`src/rtl/pulpemu_rst_pkg.sv`:
```
// Shared types and constants for the FPGA emulation reset sequencer.
// State encodings are visible on state_o, so their values are fixed.
package pulpemu_rst_pkg;

  typedef enum logic [2:0] {
    ST_WAIT_LOCK  = 3'd0,
    ST_HYPER_RST  = 3'd1,
    ST_HYPER_WAIT = 3'd2,
    ST_SOC_HOLD   = 3'd3,
    ST_RUN        = 3'd4
  } rst_state_e;

  localparam int unsigned CAUSE_W    = 4;
  localparam int unsigned CAUSE_BTN  = 0;
  localparam int unsigned CAUSE_TRST = 1;
  localparam int unsigned CAUSE_LOCK = 2;
  localparam int unsigned CAUSE_SOFT = 3;

  function automatic int unsigned max3(input int unsigned a, input int unsigned b,
                                       input int unsigned c);
    int unsigned m;
    m = (a > b) ? a : b;
    return (m > c) ? m : c;
  endfunction

endpackage

```
`src/rtl/pulpemu_rst_debounce.sv`:
```
// Multi-flop synchronizer with an optional consecutive-cycle debounce filter.
// DEBOUNCE_CYCLES <= 1 exposes the raw synchronized level with no extra delay.
module pulpemu_rst_debounce
  import pulpemu_rst_pkg::*;
#(
  parameter int unsigned SYNC_STAGES     = 2,
  parameter int unsigned DEBOUNCE_CYCLES = 16,
  parameter bit          RESET_VAL       = 1'b0
) (
  input  logic clk_i,
  input  logic rst_ni,
  input  logic async_i,
  output logic level_o
);

  logic [SYNC_STAGES-1:0] sync_q;

  always_ff @(posedge clk_i or negedge rst_ni) begin
    if (!rst_ni) begin
      sync_q <= {SYNC_STAGES{RESET_VAL}};
    end else begin
      sync_q <= {sync_q[SYNC_STAGES-2:0], async_i};
    end
  end

  generate
    if (DEBOUNCE_CYCLES <= 1) begin : g_sync_only
      assign level_o = sync_q[SYNC_STAGES-1];
    end else begin : g_debounce
      localparam int unsigned CNT_W = $clog2(DEBOUNCE_CYCLES);

      logic [CNT_W-1:0] cnt_q, cnt_d;
      logic             level_q, level_d;

      // Counter tracks how long the synced value has disagreed with the level.
      always_comb begin
        cnt_d   = '0;
        level_d = level_q;
        if (sync_q[SYNC_STAGES-1] != level_q) begin
          if (cnt_q == CNT_W'(DEBOUNCE_CYCLES - 1)) begin
            level_d = sync_q[SYNC_STAGES-1];
          end else begin
            cnt_d = cnt_q + 1'b1;
          end
        end
      end

      always_ff @(posedge clk_i or negedge rst_ni) begin
        if (!rst_ni) begin
          cnt_q   <= '0;
          level_q <= RESET_VAL;
        end else begin
          cnt_q   <= cnt_d;
          level_q <= level_d;
        end
      end

      assign level_o = level_q;
    end
  endgenerate

endmodule

```
`src/rtl/pulpemu_rst_seq.sv`:
```
// Reset sequencer: conditions button/TRST/lock and releases HyperRAM, then
// the SoC, in a fixed order; supports a core-only soft reset from RUN.
module pulpemu_rst_seq
  import pulpemu_rst_pkg::*;
#(
  parameter int unsigned SYNC_STAGES       = 2,
  parameter int unsigned DEBOUNCE_CYCLES   = 16,
  parameter int unsigned HYPER_RST_CYCLES  = 20,
  parameter int unsigned HYPER_WAIT_CYCLES = 40,
  parameter int unsigned SOC_HOLD_CYCLES   = 32
) (
  input  logic               clk_i,
  input  logic               rst_ni,
  input  logic               pad_reset_i,
  input  logic               jtag_trst_ni,
  input  logic               clk_locked_i,
  input  logic               sw_reset_req_i,
  output logic               soc_rst_no,
  output logic               hyper_rst_no,
  output logic               ready_o,
  output logic [2:0]         state_o,
  output logic [CAUSE_W-1:0] reset_cause_o
);

  localparam int unsigned MAX_CYC = max3(HYPER_RST_CYCLES, HYPER_WAIT_CYCLES, SOC_HOLD_CYCLES);
  localparam int unsigned CNT_W   = (MAX_CYC > 1) ? $clog2(MAX_CYC) : 1;

  localparam logic [CNT_W-1:0] LOAD_HR = CNT_W'(HYPER_RST_CYCLES - 1);
  localparam logic [CNT_W-1:0] LOAD_HW = CNT_W'(HYPER_WAIT_CYCLES - 1);
  localparam logic [CNT_W-1:0] LOAD_SH = CNT_W'(SOC_HOLD_CYCLES - 1);

  logic btn_db, trst_s, lock_s, hard_req;

  pulpemu_rst_debounce #(
    .SYNC_STAGES(SYNC_STAGES), .DEBOUNCE_CYCLES(DEBOUNCE_CYCLES), .RESET_VAL(1'b1)
  ) u_btn (
    .clk_i(clk_i), .rst_ni(rst_ni), .async_i(pad_reset_i), .level_o(btn_db)
  );

  pulpemu_rst_debounce #(
    .SYNC_STAGES(SYNC_STAGES), .DEBOUNCE_CYCLES(1), .RESET_VAL(1'b0)
  ) u_trst (
    .clk_i(clk_i), .rst_ni(rst_ni), .async_i(jtag_trst_ni), .level_o(trst_s)
  );

  pulpemu_rst_debounce #(
    .SYNC_STAGES(SYNC_STAGES), .DEBOUNCE_CYCLES(1), .RESET_VAL(1'b0)
  ) u_lock (
    .clk_i(clk_i), .rst_ni(rst_ni), .async_i(clk_locked_i), .level_o(lock_s)
  );

  assign hard_req = btn_db | ~trst_s | ~lock_s;

  rst_state_e         state_q, state_d;
  logic [CNT_W-1:0]   cnt_q, cnt_d;
  logic [CAUSE_W-1:0] cause_q, cause_d;
  logic               soc_q, soc_d, hyper_q, hyper_d, ready_q, ready_d;

  // One down-counter serves every timed state; it is reloaded on each entry.
  always_comb begin
    state_d = state_q;
    cnt_d   = cnt_q;
    cause_d = cause_q;
    case (state_q)
      ST_WAIT_LOCK: begin
        if (!hard_req) begin
          state_d = ST_HYPER_RST;
          cnt_d   = LOAD_HR;
        end
      end
      ST_HYPER_RST: begin
        if (hard_req) begin
          state_d = ST_WAIT_LOCK;
        end else if (cnt_q == '0) begin
          state_d = ST_HYPER_WAIT;
          cnt_d   = LOAD_HW;
        end else begin
          cnt_d = cnt_q - 1'b1;
        end
      end
      ST_HYPER_WAIT: begin
        if (hard_req) begin
          state_d = ST_WAIT_LOCK;
        end else if (cnt_q == '0) begin
          state_d = ST_SOC_HOLD;
          cnt_d   = LOAD_SH;
        end else begin
          cnt_d = cnt_q - 1'b1;
        end
      end
      ST_SOC_HOLD: begin
        if (hard_req) begin
          state_d = ST_WAIT_LOCK;
        end else if (cnt_q == '0) begin
          state_d = ST_RUN;
        end else begin
          cnt_d = cnt_q - 1'b1;
        end
      end
      ST_RUN: begin
        if (hard_req) begin
          state_d             = ST_WAIT_LOCK;
          cause_d             = '0;
          cause_d[CAUSE_BTN]  = btn_db;
          cause_d[CAUSE_TRST] = ~trst_s;
          cause_d[CAUSE_LOCK] = ~lock_s;
        end else if (sw_reset_req_i) begin
          state_d             = ST_SOC_HOLD;
          cnt_d               = LOAD_SH;
          cause_d             = '0;
          cause_d[CAUSE_SOFT] = 1'b1;
        end
      end
      default: state_d = ST_WAIT_LOCK;
    endcase

    soc_d   = (state_d == ST_RUN);
    ready_d = (state_d == ST_RUN);
    hyper_d = (state_d == ST_HYPER_WAIT) || (state_d == ST_SOC_HOLD) || (state_d == ST_RUN);
  end

  // Outputs come straight from flops decoded off the next state, so they
  // switch on the same edge as the state register and cannot glitch.
  always_ff @(posedge clk_i or negedge rst_ni) begin
    if (!rst_ni) begin
      state_q <= ST_WAIT_LOCK;
      cnt_q   <= '0;
      cause_q <= '0;
      soc_q   <= 1'b0;
      hyper_q <= 1'b0;
      ready_q <= 1'b0;
    end else begin
      state_q <= state_d;
      cnt_q   <= cnt_d;
      cause_q <= cause_d;
      soc_q   <= soc_d;
      hyper_q <= hyper_d;
      ready_q <= ready_d;
    end
  end

  assign soc_rst_no    = soc_q;
  assign hyper_rst_no  = hyper_q;
  assign ready_o       = ready_q;
  assign state_o       = state_q;
  assign reset_cause_o = cause_q;

endmodule
```
`config.mk`:
```
export PLATFORM = ihp-sg13g2
export DESIGN_NAME = pulpemu_rst_seq
export DESIGN_NICKNAME = d
export VERILOG_FILES = /design/src/rtl/pulpemu_rst_pkg.sv /design/src/rtl/pulpemu_rst_debounce.sv /design/src/rtl/pulpemu_rst_seq.sv
export SDC_FILE = /design/constraint.sdc
export NUM_CORES = 1
export LEC_CHECK = 0
export BUFFER_PORTS_ARGS = -buffer_cell sg13g2_buf_2
export CORE_AREA = 20 20 83 86
export DETAILED_ROUTE_END_ITERATION = 8
export DIE_AREA = 0 0 103 106
export PLACE_DENSITY = 0.84
export SLEW_MARGIN = 5
export SYNTH_ARGS = -nofsm -noshare
export SYNTH_HDL_FRONTEND = slang
export SYNTH_SLANG_ARGS = --single-unit
```
`constraint.sdc`:
```
create_clock -name clk_i -period 1.3 [get_ports clk_i]
set_input_delay 0.065 -clock clk_i [delete_from_list [all_inputs] [get_ports clk_i]]
set_output_delay 0.065 -clock clk_i [all_outputs]
set_load 0.02 [all_outputs]
```
# Yosys cells after proc, flatten, opt, wreduce, memory -nomap -nowiden
# Cells that the tools add are included.
[word_totals] regBits=26 latch_bits=0 ram_bits=0 mem_bits_ro=0 inputBits=6 output_inout_bits=10 word_cells=65 n_memories=0
[classes] n_addsub=2 n_mul=0 div=0 n_lt_le_gt_ge=0 n_eq_ne=16 shift=0 muxes=24 bitwise=4 n_reduce_logical=9
[ops] op="6-bit two-way mux" n=9
[ops] op="6-bit case mux with 5 select lines" n=1
[ops] op="3-bit two-way mux" n=9
[ops] op="4-bit two-way mux" n=4
[ops] op="3-bit case mux with 5 select lines" n=1
[ops] op="2-bit != test (second input constant)" n=7
[ops] op="3-bit by 2-bit == test with 1-bit output (second input constant)" n=4
[ops] op="8-bit AND reduction" n=1
[ops] op="3-bit == test (second input constant)" n=2
[ops] op="6-bit logical NOT" n=1
[ops] op="6-bit by 1-bit subtractor with 6-bit output (second input constant)" n=1
[ops] op="5-bit nonzero test" n=1
[ops] op="4-bit by 1-bit adder with 4-bit output (second input constant)" n=1
[ops] op="4-bit == test (second input constant)" n=1
[ops] op="2-bit AND reduction" n=2
[ops] op="3-bit by 1-bit == test with 1-bit output (second input constant)" n=1
[ops] op="3-bit logical NOT" n=1
[ops] op="1-bit logical OR" n=2
[ops] op="1-bit NOT" n=2
[ops] op="1-bit bitwise OR" n=2
[ops] op="2-bit nonzero test" n=1
[ops] op="1-bit != test" n=1

# Depth between registers and ports, before layout
# Gate-level depths: netlist of the first run.
[logic_depth] depth_word=8 depth_mapped=6

# Modules after synthesis
# From an unflattened synthesis of the first run, not the netlist that was laid out.
[unflattened] cells_unflattened=111 hier_area_um2=2019.2
[modules_own_cells] module="pulpemu_rst_seq" instances=1 cells_per_inst=86 area_each_um2=1337.0
[modules_own_cells] module="pulpemu_rst_debounce at u_btn" instances=1 cells_per_inst=21 area_each_um2=486.3
[modules_own_cells] module="pulpemu_rst_debounce at u_lock ..." instances=2 cells_per_inst=2 area_each_um2=98.0

# Worst setup path after synthesis of the first run
# OpenSTA, ideal clock, no wires.
[synth_timing] path_type="reg-to-reg" from="register state_q[0] (netlist: state_o[0])" to="register hyper_q (netlist: hyper_rst_no)" t_arrival_ns=0.866 required_time_ns=1.181 slack_ns=0.314 stages_incl_launch_ff=7 period_less_slack_ns=0.986 path_cell_list="dfrbpq_1 nor2_1 and2_1 buf_2 a221oi_1 a21oi_1 or2_1"
[synth_via] word_cells_on_any_way=20
[synth_lines] item="start, declared" line_no="pulpemu_rst_seq.sv:54" source="rst_state_e state_q, state_d;"
[synth_lines] item="start signal, assigned" line_no="pulpemu_rst_seq.sv:133" source="state_q <= state_d;"
[synth_lines] item="3-bit == test, or another cell as far along" line_no="pulpemu_rst_seq.sv:64" source="case (state_q)"
[synth_lines] item="3-bit case mux with 5 select lines *" line_no="pulpemu_rst_seq.sv:64"
[synth_lines] item="net state_d[1]" line_no="pulpemu_rst_seq.sv:54"
[synth_lines] item="3-bit by 2-bit == test with 1-bit output" line_no="pulpemu_rst_seq.sv:119" source="hyper_d = (state_d == ST_HYPER_WAIT) || (state_d == ST_SOC_HOLD) || (state_d == ST_RUN);"
[synth_lines] item="1-bit logical OR" line_no="pulpemu_rst_seq.sv:119"
[synth_lines] item="1-bit logical OR *" line_no="pulpemu_rst_seq.sv:119"
[synth_lines] item="net hyper_d" line_no="pulpemu_rst_seq.sv:57" source="logic soc_q, soc_d, hyper_q, hyper_d, ready_q, ready_d;"
[synth_lines] item="end signal, assigned" line_no="pulpemu_rst_seq.sv:137" source="hyper_q <= hyper_d;"
[synth_lines] item="end, declared" line_no="pulpemu_rst_seq.sv:57"
# The timed path passes the listed nets; every way through them passes the cells marked *.
# A chain may end at the register's enable or synchronous reset.

# Final worst setup path of the first run
[layout_timing] from="register state_q[1] (netlist: state_o[1])" to="register cnt_q[1]"
[layout_via] elab_chain_len=3 word_cells_on_any_way=15
[layout_rtl] item="3-bit == test, or another cell as far along" line_no="pulpemu_rst_seq.sv:64"
[layout_rtl] item="5-bit nonzero test (no line) or 2-bit != test (tied branches)"
[layout_rtl] item="8-bit AND reduction (no line)"
[layout_rtl] item="end signal, assigned" line_no="pulpemu_rst_seq.sv:134" source="cnt_q <= cnt_d;"
[layout_rtl] item="end, declared" line_no="pulpemu_rst_seq.sv:55" source="logic [CNT_W-1:0] cnt_q, cnt_d;"
# Several ways; a longest one is shown, not always the timed one.

==> results of run 1 <==
-- cell type report --
class	count	area, sq um
repair buffers	28	258
clock buffers	5	45.4
multi-input cells	77	744
inverters	4	21.8
flip-flops and latches	25	1220
clock inverters	3	16.3
fillers	176	1460
-- final timing paths --
path / startpoint / endpoint / slack, ns / cells after the start
max: state_o[1] / cnt_q[1] / 0.18 / 5
min: rst_ni / u_btn.sync_q[0] / 0.07 / 1
max reg2reg: state_o[1] / cnt_q[1] / 0.18 / 5
min reg2reg: u_trst.sync_q[0] / u_trst.sync_q[1] / 0.21 / 0
max in group asynchronous: rst_ni / reset_cause_o[2] / 0.95 / 2
min in group clk_i: sw_reset_req_i / reset_cause_o[3] / 0.08 / 3
-- worst max-delay path, cell delays in order (launching register included) --
cell	delay (ns)
dfrbpq_1	0.22
nand2b_1	0.12
o21ai_1	0.11
nand3b_1	0.29
o21ai_1	0.15
nor2b_1	0.11
-- kinds of logic (layout without fill, tap and decap cells) --
family / after synthesis / after routing / share of synthesized area (%)
and+or+nand+nor: 45 / 45 / 19.9
AOI/OAI and AO/OA: 27 / 27 / 12.5
DFF: 25 / 25 / 59.5
buffers and inverters: 10 / 40 / 4.41
xor gates and xnor gates: 4 / 4 / 2.82
muxes: 1 / 1 / 0.881
-- layout by cell type (no fill, tap or decap) --
cell type | Yosys | final
or2_2 | 1 | 1
nand2_1 | 8 | 8
nor2_1 | 12 | 12
or4_2 | 1 | 1
nand4_1 | 3 | 3
a21oi_1 | 9 | 9
nand3_1 | 2 | 2
mux2_1 | 1 | 1
o21ai_1 | 15 | 15
a221oi_1 | 1 | 1
nor4_2 | 1 | 1
xor2_1 | 2 | 2
or2_1 | 3 | 3
a21o_1 | 2 | 2
nand2b_1 | 2 | 2
nor4_1 | 2 | 2
nand3b_1 | 2 | 2
dlygate4sd3_1 | 0 | 3
dfrbpq_1 | 25 | 25
and2_1 | 1 | 1
buf_2 | 1 | 20
inv_1 | 4 | 7
xnor2_1 | 2 | 2
buf_1 | 3 | 10
nor3_1 | 2 | 2
nor2b_1 | 5 | 5
-- layer usage --
metal   track usage (%)  share of wire (%)  up-vias
Metal3             6.58                 47       16
Metal1                -                  -      461
Metal5                0                  0        -
Metal2             10.6                 50      371
Metal4                0                2.5        0
-- sequential cells by signal, summed over array words and instances, names as in the netlist --
name,cells
hyper_rst_no,1
ready_o,1
u_btn.sync_q,2
state_o,2
reset_cause_o,4
u_btn.level_o,1
u_btn.g_debounce.cnt_q,4
cnt_q,6
u_trst.sync_q,2
u_lock.sync_q,2
-- through the flow --
stage	hold WS, ns	instances
after global placement	0.157	131
after global routing	0.0657	142
final	0.0737	142
after detailed placement	0.157	131
after CTS	0.0704	142
after floorplan	0.0972	112
-- power groups by stage --
stage / clock network, mW / registers [mW] / logic (mW)
after global routing: 0.271 / 1.02 / 0.0345
after detailed placement: 0 / 1.05 / 0.0261
after global placement: 0 / 1.05 / 0.0248
after CTS: 0.251 / 1.03 / 0.0316
after floorplan: 0 / 1.04 / 0.00794
final: 0.244 / 1.03 / 0.0311
==> flow_summary.yaml, run 1 <==
yosys:
  synthTopCellsByCount: "dfrbpq_1, o21ai_1, nor2_1"
  ys_seq_area_share_pct: 59.5
  yosysMostFrequentCell: "dfrbpq_1"
  synth_largest_area_cell: "dfrbpq_1"
  synth_top_area_share_pct: 59.5
  synth_ff_type: "dfrbpq_1"
  syn_nets: 118
  avgSynthCellArea_sq_um: 18.4
  synth.distinct_cells: 27
  ys_ff_latch: 25
  synthCells: 112
  netlist_area_sq_um: 2060
  synth_area_leaders: "dfrbpq_1, o21ai_1, nor2_1"
  yosys_warnings: 1
placed_design:
  preCtsSetupSlack_ns: 0.194
  hpwlAfterDp_mm: 2.28
  placed_area_sq_um: 2200
  io_buffers: 15
  place.gp.congestion: 0.509
worst_setup_path:
  path_class: "reg -> reg"
  crit_required_ns: 1.39
  cp_max_fo: 8
  end_kind: "register"
  start_kind: "register"
  arrival_ns: 1.21
sta:
  tns_ns: 0
  report.final.slew_viol_count: 0
  max_freq_mhz: 891
  layout_min_cycle_time_ns: 1.12
  tightest_slew_ns: 0.308
  drv_fanout: 0
  worst_slack_ns: 0.178
  finClkSkew_ns: 0.00791
  setup_viol: 0
  rsz0062_at_grt: "no"
  period_share_pct: 86.3
  final-hold-violation-count: 0
  relSlewSlack_pct: 87.7
flow_run:
  cap_violations: 0
floorplan:
  core_sq_um: 3770
  die_y_microns: 106
  io_pins: 16
  die-area_sq_um: 10900
  nWellTaps: 0
  die_w_microns: 103
  start_util_pct: 54.6
  rows: 16
detailed_routing:
  metal3_length_mm: 1.42
  wirelength_metal2_mm: 1.50
  drtIter0Drc: 46
  via_count: 848
  via_per_inst: 5.97
  wl_mm: 2.99
  drt_first_pass_iters: 4
  drc_errors: 0
  wl_metal4_microns: 74
  avgRoutedWirePerCell_microns: 21.0
  ant_nets: 0
finish:
  num_antenna_cells: 0
  drive_gt1_share_pct: 16.2
  final_core_util_pct: 61.2
  design_area_sq_um: 2310
  syn2layout_area_growth_pct: 12.2
  layout.nets: 147
global_routing:
  grt.overflow.total: 0
  grt_pass1_wl_mm: 4.96
  track_usage_pct: 4.15
  grt_pass1_vias: 865
  antenna_found_initial: 0
  grt_max_degree: 9
clock_tree:
  clock_sink_count: 25
  hold_buffers: 3
  post_cts_resized: 0
  cts_tree: "done"
  clk_latency_ns: 0.20
  clk_transition_reported_paths_ns: 0.07
  cts_buffer_depth: 2
  numCtsBuffers: 5
  cts_setup_buffers: 0
  cts-root-buf: "buf_2"
  htree_levels: 2
pwr:
  combPwrFrac_pct: 2.4
  switching_share_pct: 14.1
  seqPwrFrac_pct: 78.8
  power_density_nw_per_um2: 563
  power.total_mw: 1.30
  clkPwrFrac_pct: 18.8
  ir_drop_mv: 2.06
  p_int_mw: 1.12
  p_switching_mw: 0.183
  p_leak_nw: 106
status:
  status: "completed"
hold_path:
  hp-class: "in -> async"
(Power assumes the default switching activity.)
==> inputs of run 2 (changes only) <==
--- a/config.mk
+++ b/config.mk
@@ -6,10 +6,11 @@
 export NUM_CORES = 1
 export LEC_CHECK = 0
 export BUFFER_PORTS_ARGS = -buffer_cell sg13g2_buf_2
-export CORE_AREA = 20 20 83 86
+export CORE_MARGIN = 20
+export CORE_UTILIZATION = 35
 export DETAILED_ROUTE_END_ITERATION = 8
-export DIE_AREA = 0 0 103 106
-export PLACE_DENSITY = 0.84
+export GPL_ROUTABILITY_DRIVEN = 0
+export PLACE_DENSITY = 0.62
 export SLEW_MARGIN = 5
 export SYNTH_ARGS = -nofsm -noshare
 export SYNTH_HDL_FRONTEND = slang
==> flow_summary.yaml, run 2 (same netlist as run 1, synthesis figures left out) <==
status:
  status: "completed"
floorplan:
  die-area_sq_um: 13600
  io_pins: 16
  start_util_pct: 37.6
  core_sq_um: 5480
  die_y_microns: 117
  die_w_microns: 117
  rows: 19
  nWellTaps: 0
placed_design:
  hpwlAfterDp_mm: 2.43
  io_buffers: 15
sta:
  tns_ns: 0
  relSlewSlack_pct: 92.0
  final-hold-violation-count: 0
  drv_fanout: 0
  max_freq_mhz: 901
  whs_ns: 0.0921
  layout_min_cycle_time_ns: 1.11
  period_share_pct: 85.4
  tightest_slew_ns: 0.201
  setup_viol: 0
  finClkSkew_ns: 0.00529
  rsz0062_at_grt: "no"
  report.final.slew_viol_count: 0
finish:
  layout_common_cells: "dfrbpq_1, buf_2, o21ai_1"
  drive_gt1_share_pct: 16.6
  layout.nets: 150
  syn2layout_area_growth_pct: 14.6
  top_register: "cnt_q"
  largest_reg_flops: 6
  num_antenna_cells: 0
  final_common_cell: "dfrbpq_1"
worst_setup_path:
  crit_required_ns: 1.37
  end_kind: "register"
  path_class: "reg -> reg"
  start_kind: "register"
  arrival_ns: 1.18
  cp_max_fo: 6
global_routing:
  use_metal3_pct: 5.59
  grt.metal4_usage_pct: 0
  antenna_found_initial: 0
  grt_max_degree: 8
  track_usage_pct: 3.51
  metal2_usage_pct: 8.86
  top_usage_layer: "Metal2"
  grt.overflow.total: 0
  grt_pass1_vias: 889
  grt_pass1_wl_mm: 5.29
clock_tree:
  cts_tree: "done"
  cts-root-buf: "buf_4"
  numCtsBuffers: 5
  clk_latency_ns: 0.20
  cts_buffer_depth: 2
  clock_sink_count: 25
  htree_levels: 2
  clk_transition_reported_paths_ns: 0.05
pwr:
  power_density_nw_per_um2: 587
  p_leak_nw: 206
  ir_drop_mv: 4.98
detailed_routing:
  ant_nets: 0
  avgRoutedWirePerCell_microns: 22.8
  drc_errors: 0
  drt_first_pass_iters: 4
  via_count: 903
  via_per_inst: 6.23
  drtIter0Drc: 38
  wl_mm: 3.31
hold_path:
  hp-class: "in -> async"
flow_run:
  cap_violations: 0
-- run 2: changes by cell type in the layout (fill, tap and decap cells not counted), sizes merged --
cell,before,now
buf,30,33
-- run 2: through the flow --
stage | worst slack [ns] | total power [mW] | area [sq um] | utilization [%] | cells
after global placement | 0.203 | 1.07 | 2200 | 40.2 | 131
after global routing | 0.0698 | 1.42 | 2360 | 43.1 | 145
after floorplan | 0.314 | 1.05 | 2060 | - | 112
after detailed placement | 0.181 | 1.07 | 2200 | 40.2 | 131
after CTS | 0.140 | 1.39 | 2340 | 42.7 | 142
final | 0.190 | 1.38 | 2360 | 43.1 | 145
-- run 2: timing repair --
action / in CTS / in global routing
setup buffers: 0 / 3
setup endpoints to repair: 0 / 1
resized for setup: 0 / 0
hold buffers: 3 / 0
endpoints found under the hold margin: 3 / 0
-- run 2: layer usage --
metal | share of wire [%] | wire length [microns] | vias to the layer above
Metal5 | 0 | 0 | -
Metal2 | 53 | 1740 | 417
Metal4 | 1.8 | 60 | 0
Metal1 | - | - | 471
Metal3 | 46 | 1510 | 15
-- run 2: path summary, 6_finish.rpt --
check                                  from          endpoint  slack (ns)  depth (start not counted)
setup / recovery                   cnt_q[3]          cnt_q[0]        0.19                          6
hold / removal                       rst_ni   u_btn.sync_q[0]        0.09                          1
setup reg to reg                   cnt_q[3]          cnt_q[0]        0.19                          6
hold reg to reg            u_trst.sync_q[0]  u_trst.sync_q[1]        0.20                          0
max in group asynchronous            rst_ni  reset_cause_o[0]        0.86                          3
min in group clk_i           sw_reset_req_i  reset_cause_o[3]        0.10                          3
-- run 2: final cells by class --
cell class                      instances  area [sq um]
Sequential cell                        25          1220
Inverter                                4          21.8
Fill cell                             334          3120
Timing Repair Buffer                   31           281
Clock buffer                            5          72.6
Clock inverter                          3          16.3
Multi-Input combinational cell         77           744
-- run 2: power by group --
group	total, mW	internal [mW]	switching [mW]
combinational	0.0324	0.0157	0.0167
clock	0.320	0.149	0.170
sequential	1.03	1.03	0.00692
-- run 2: critical path: stages, from the launching register on --
cell,delay [ns]
dfrbpq_1,0.21
nor4_2,0.23
nand4_1,0.16
nand3b_1,0.11
buf_1,0.15
nor2b_1,0.05
a21oi_1,0.08
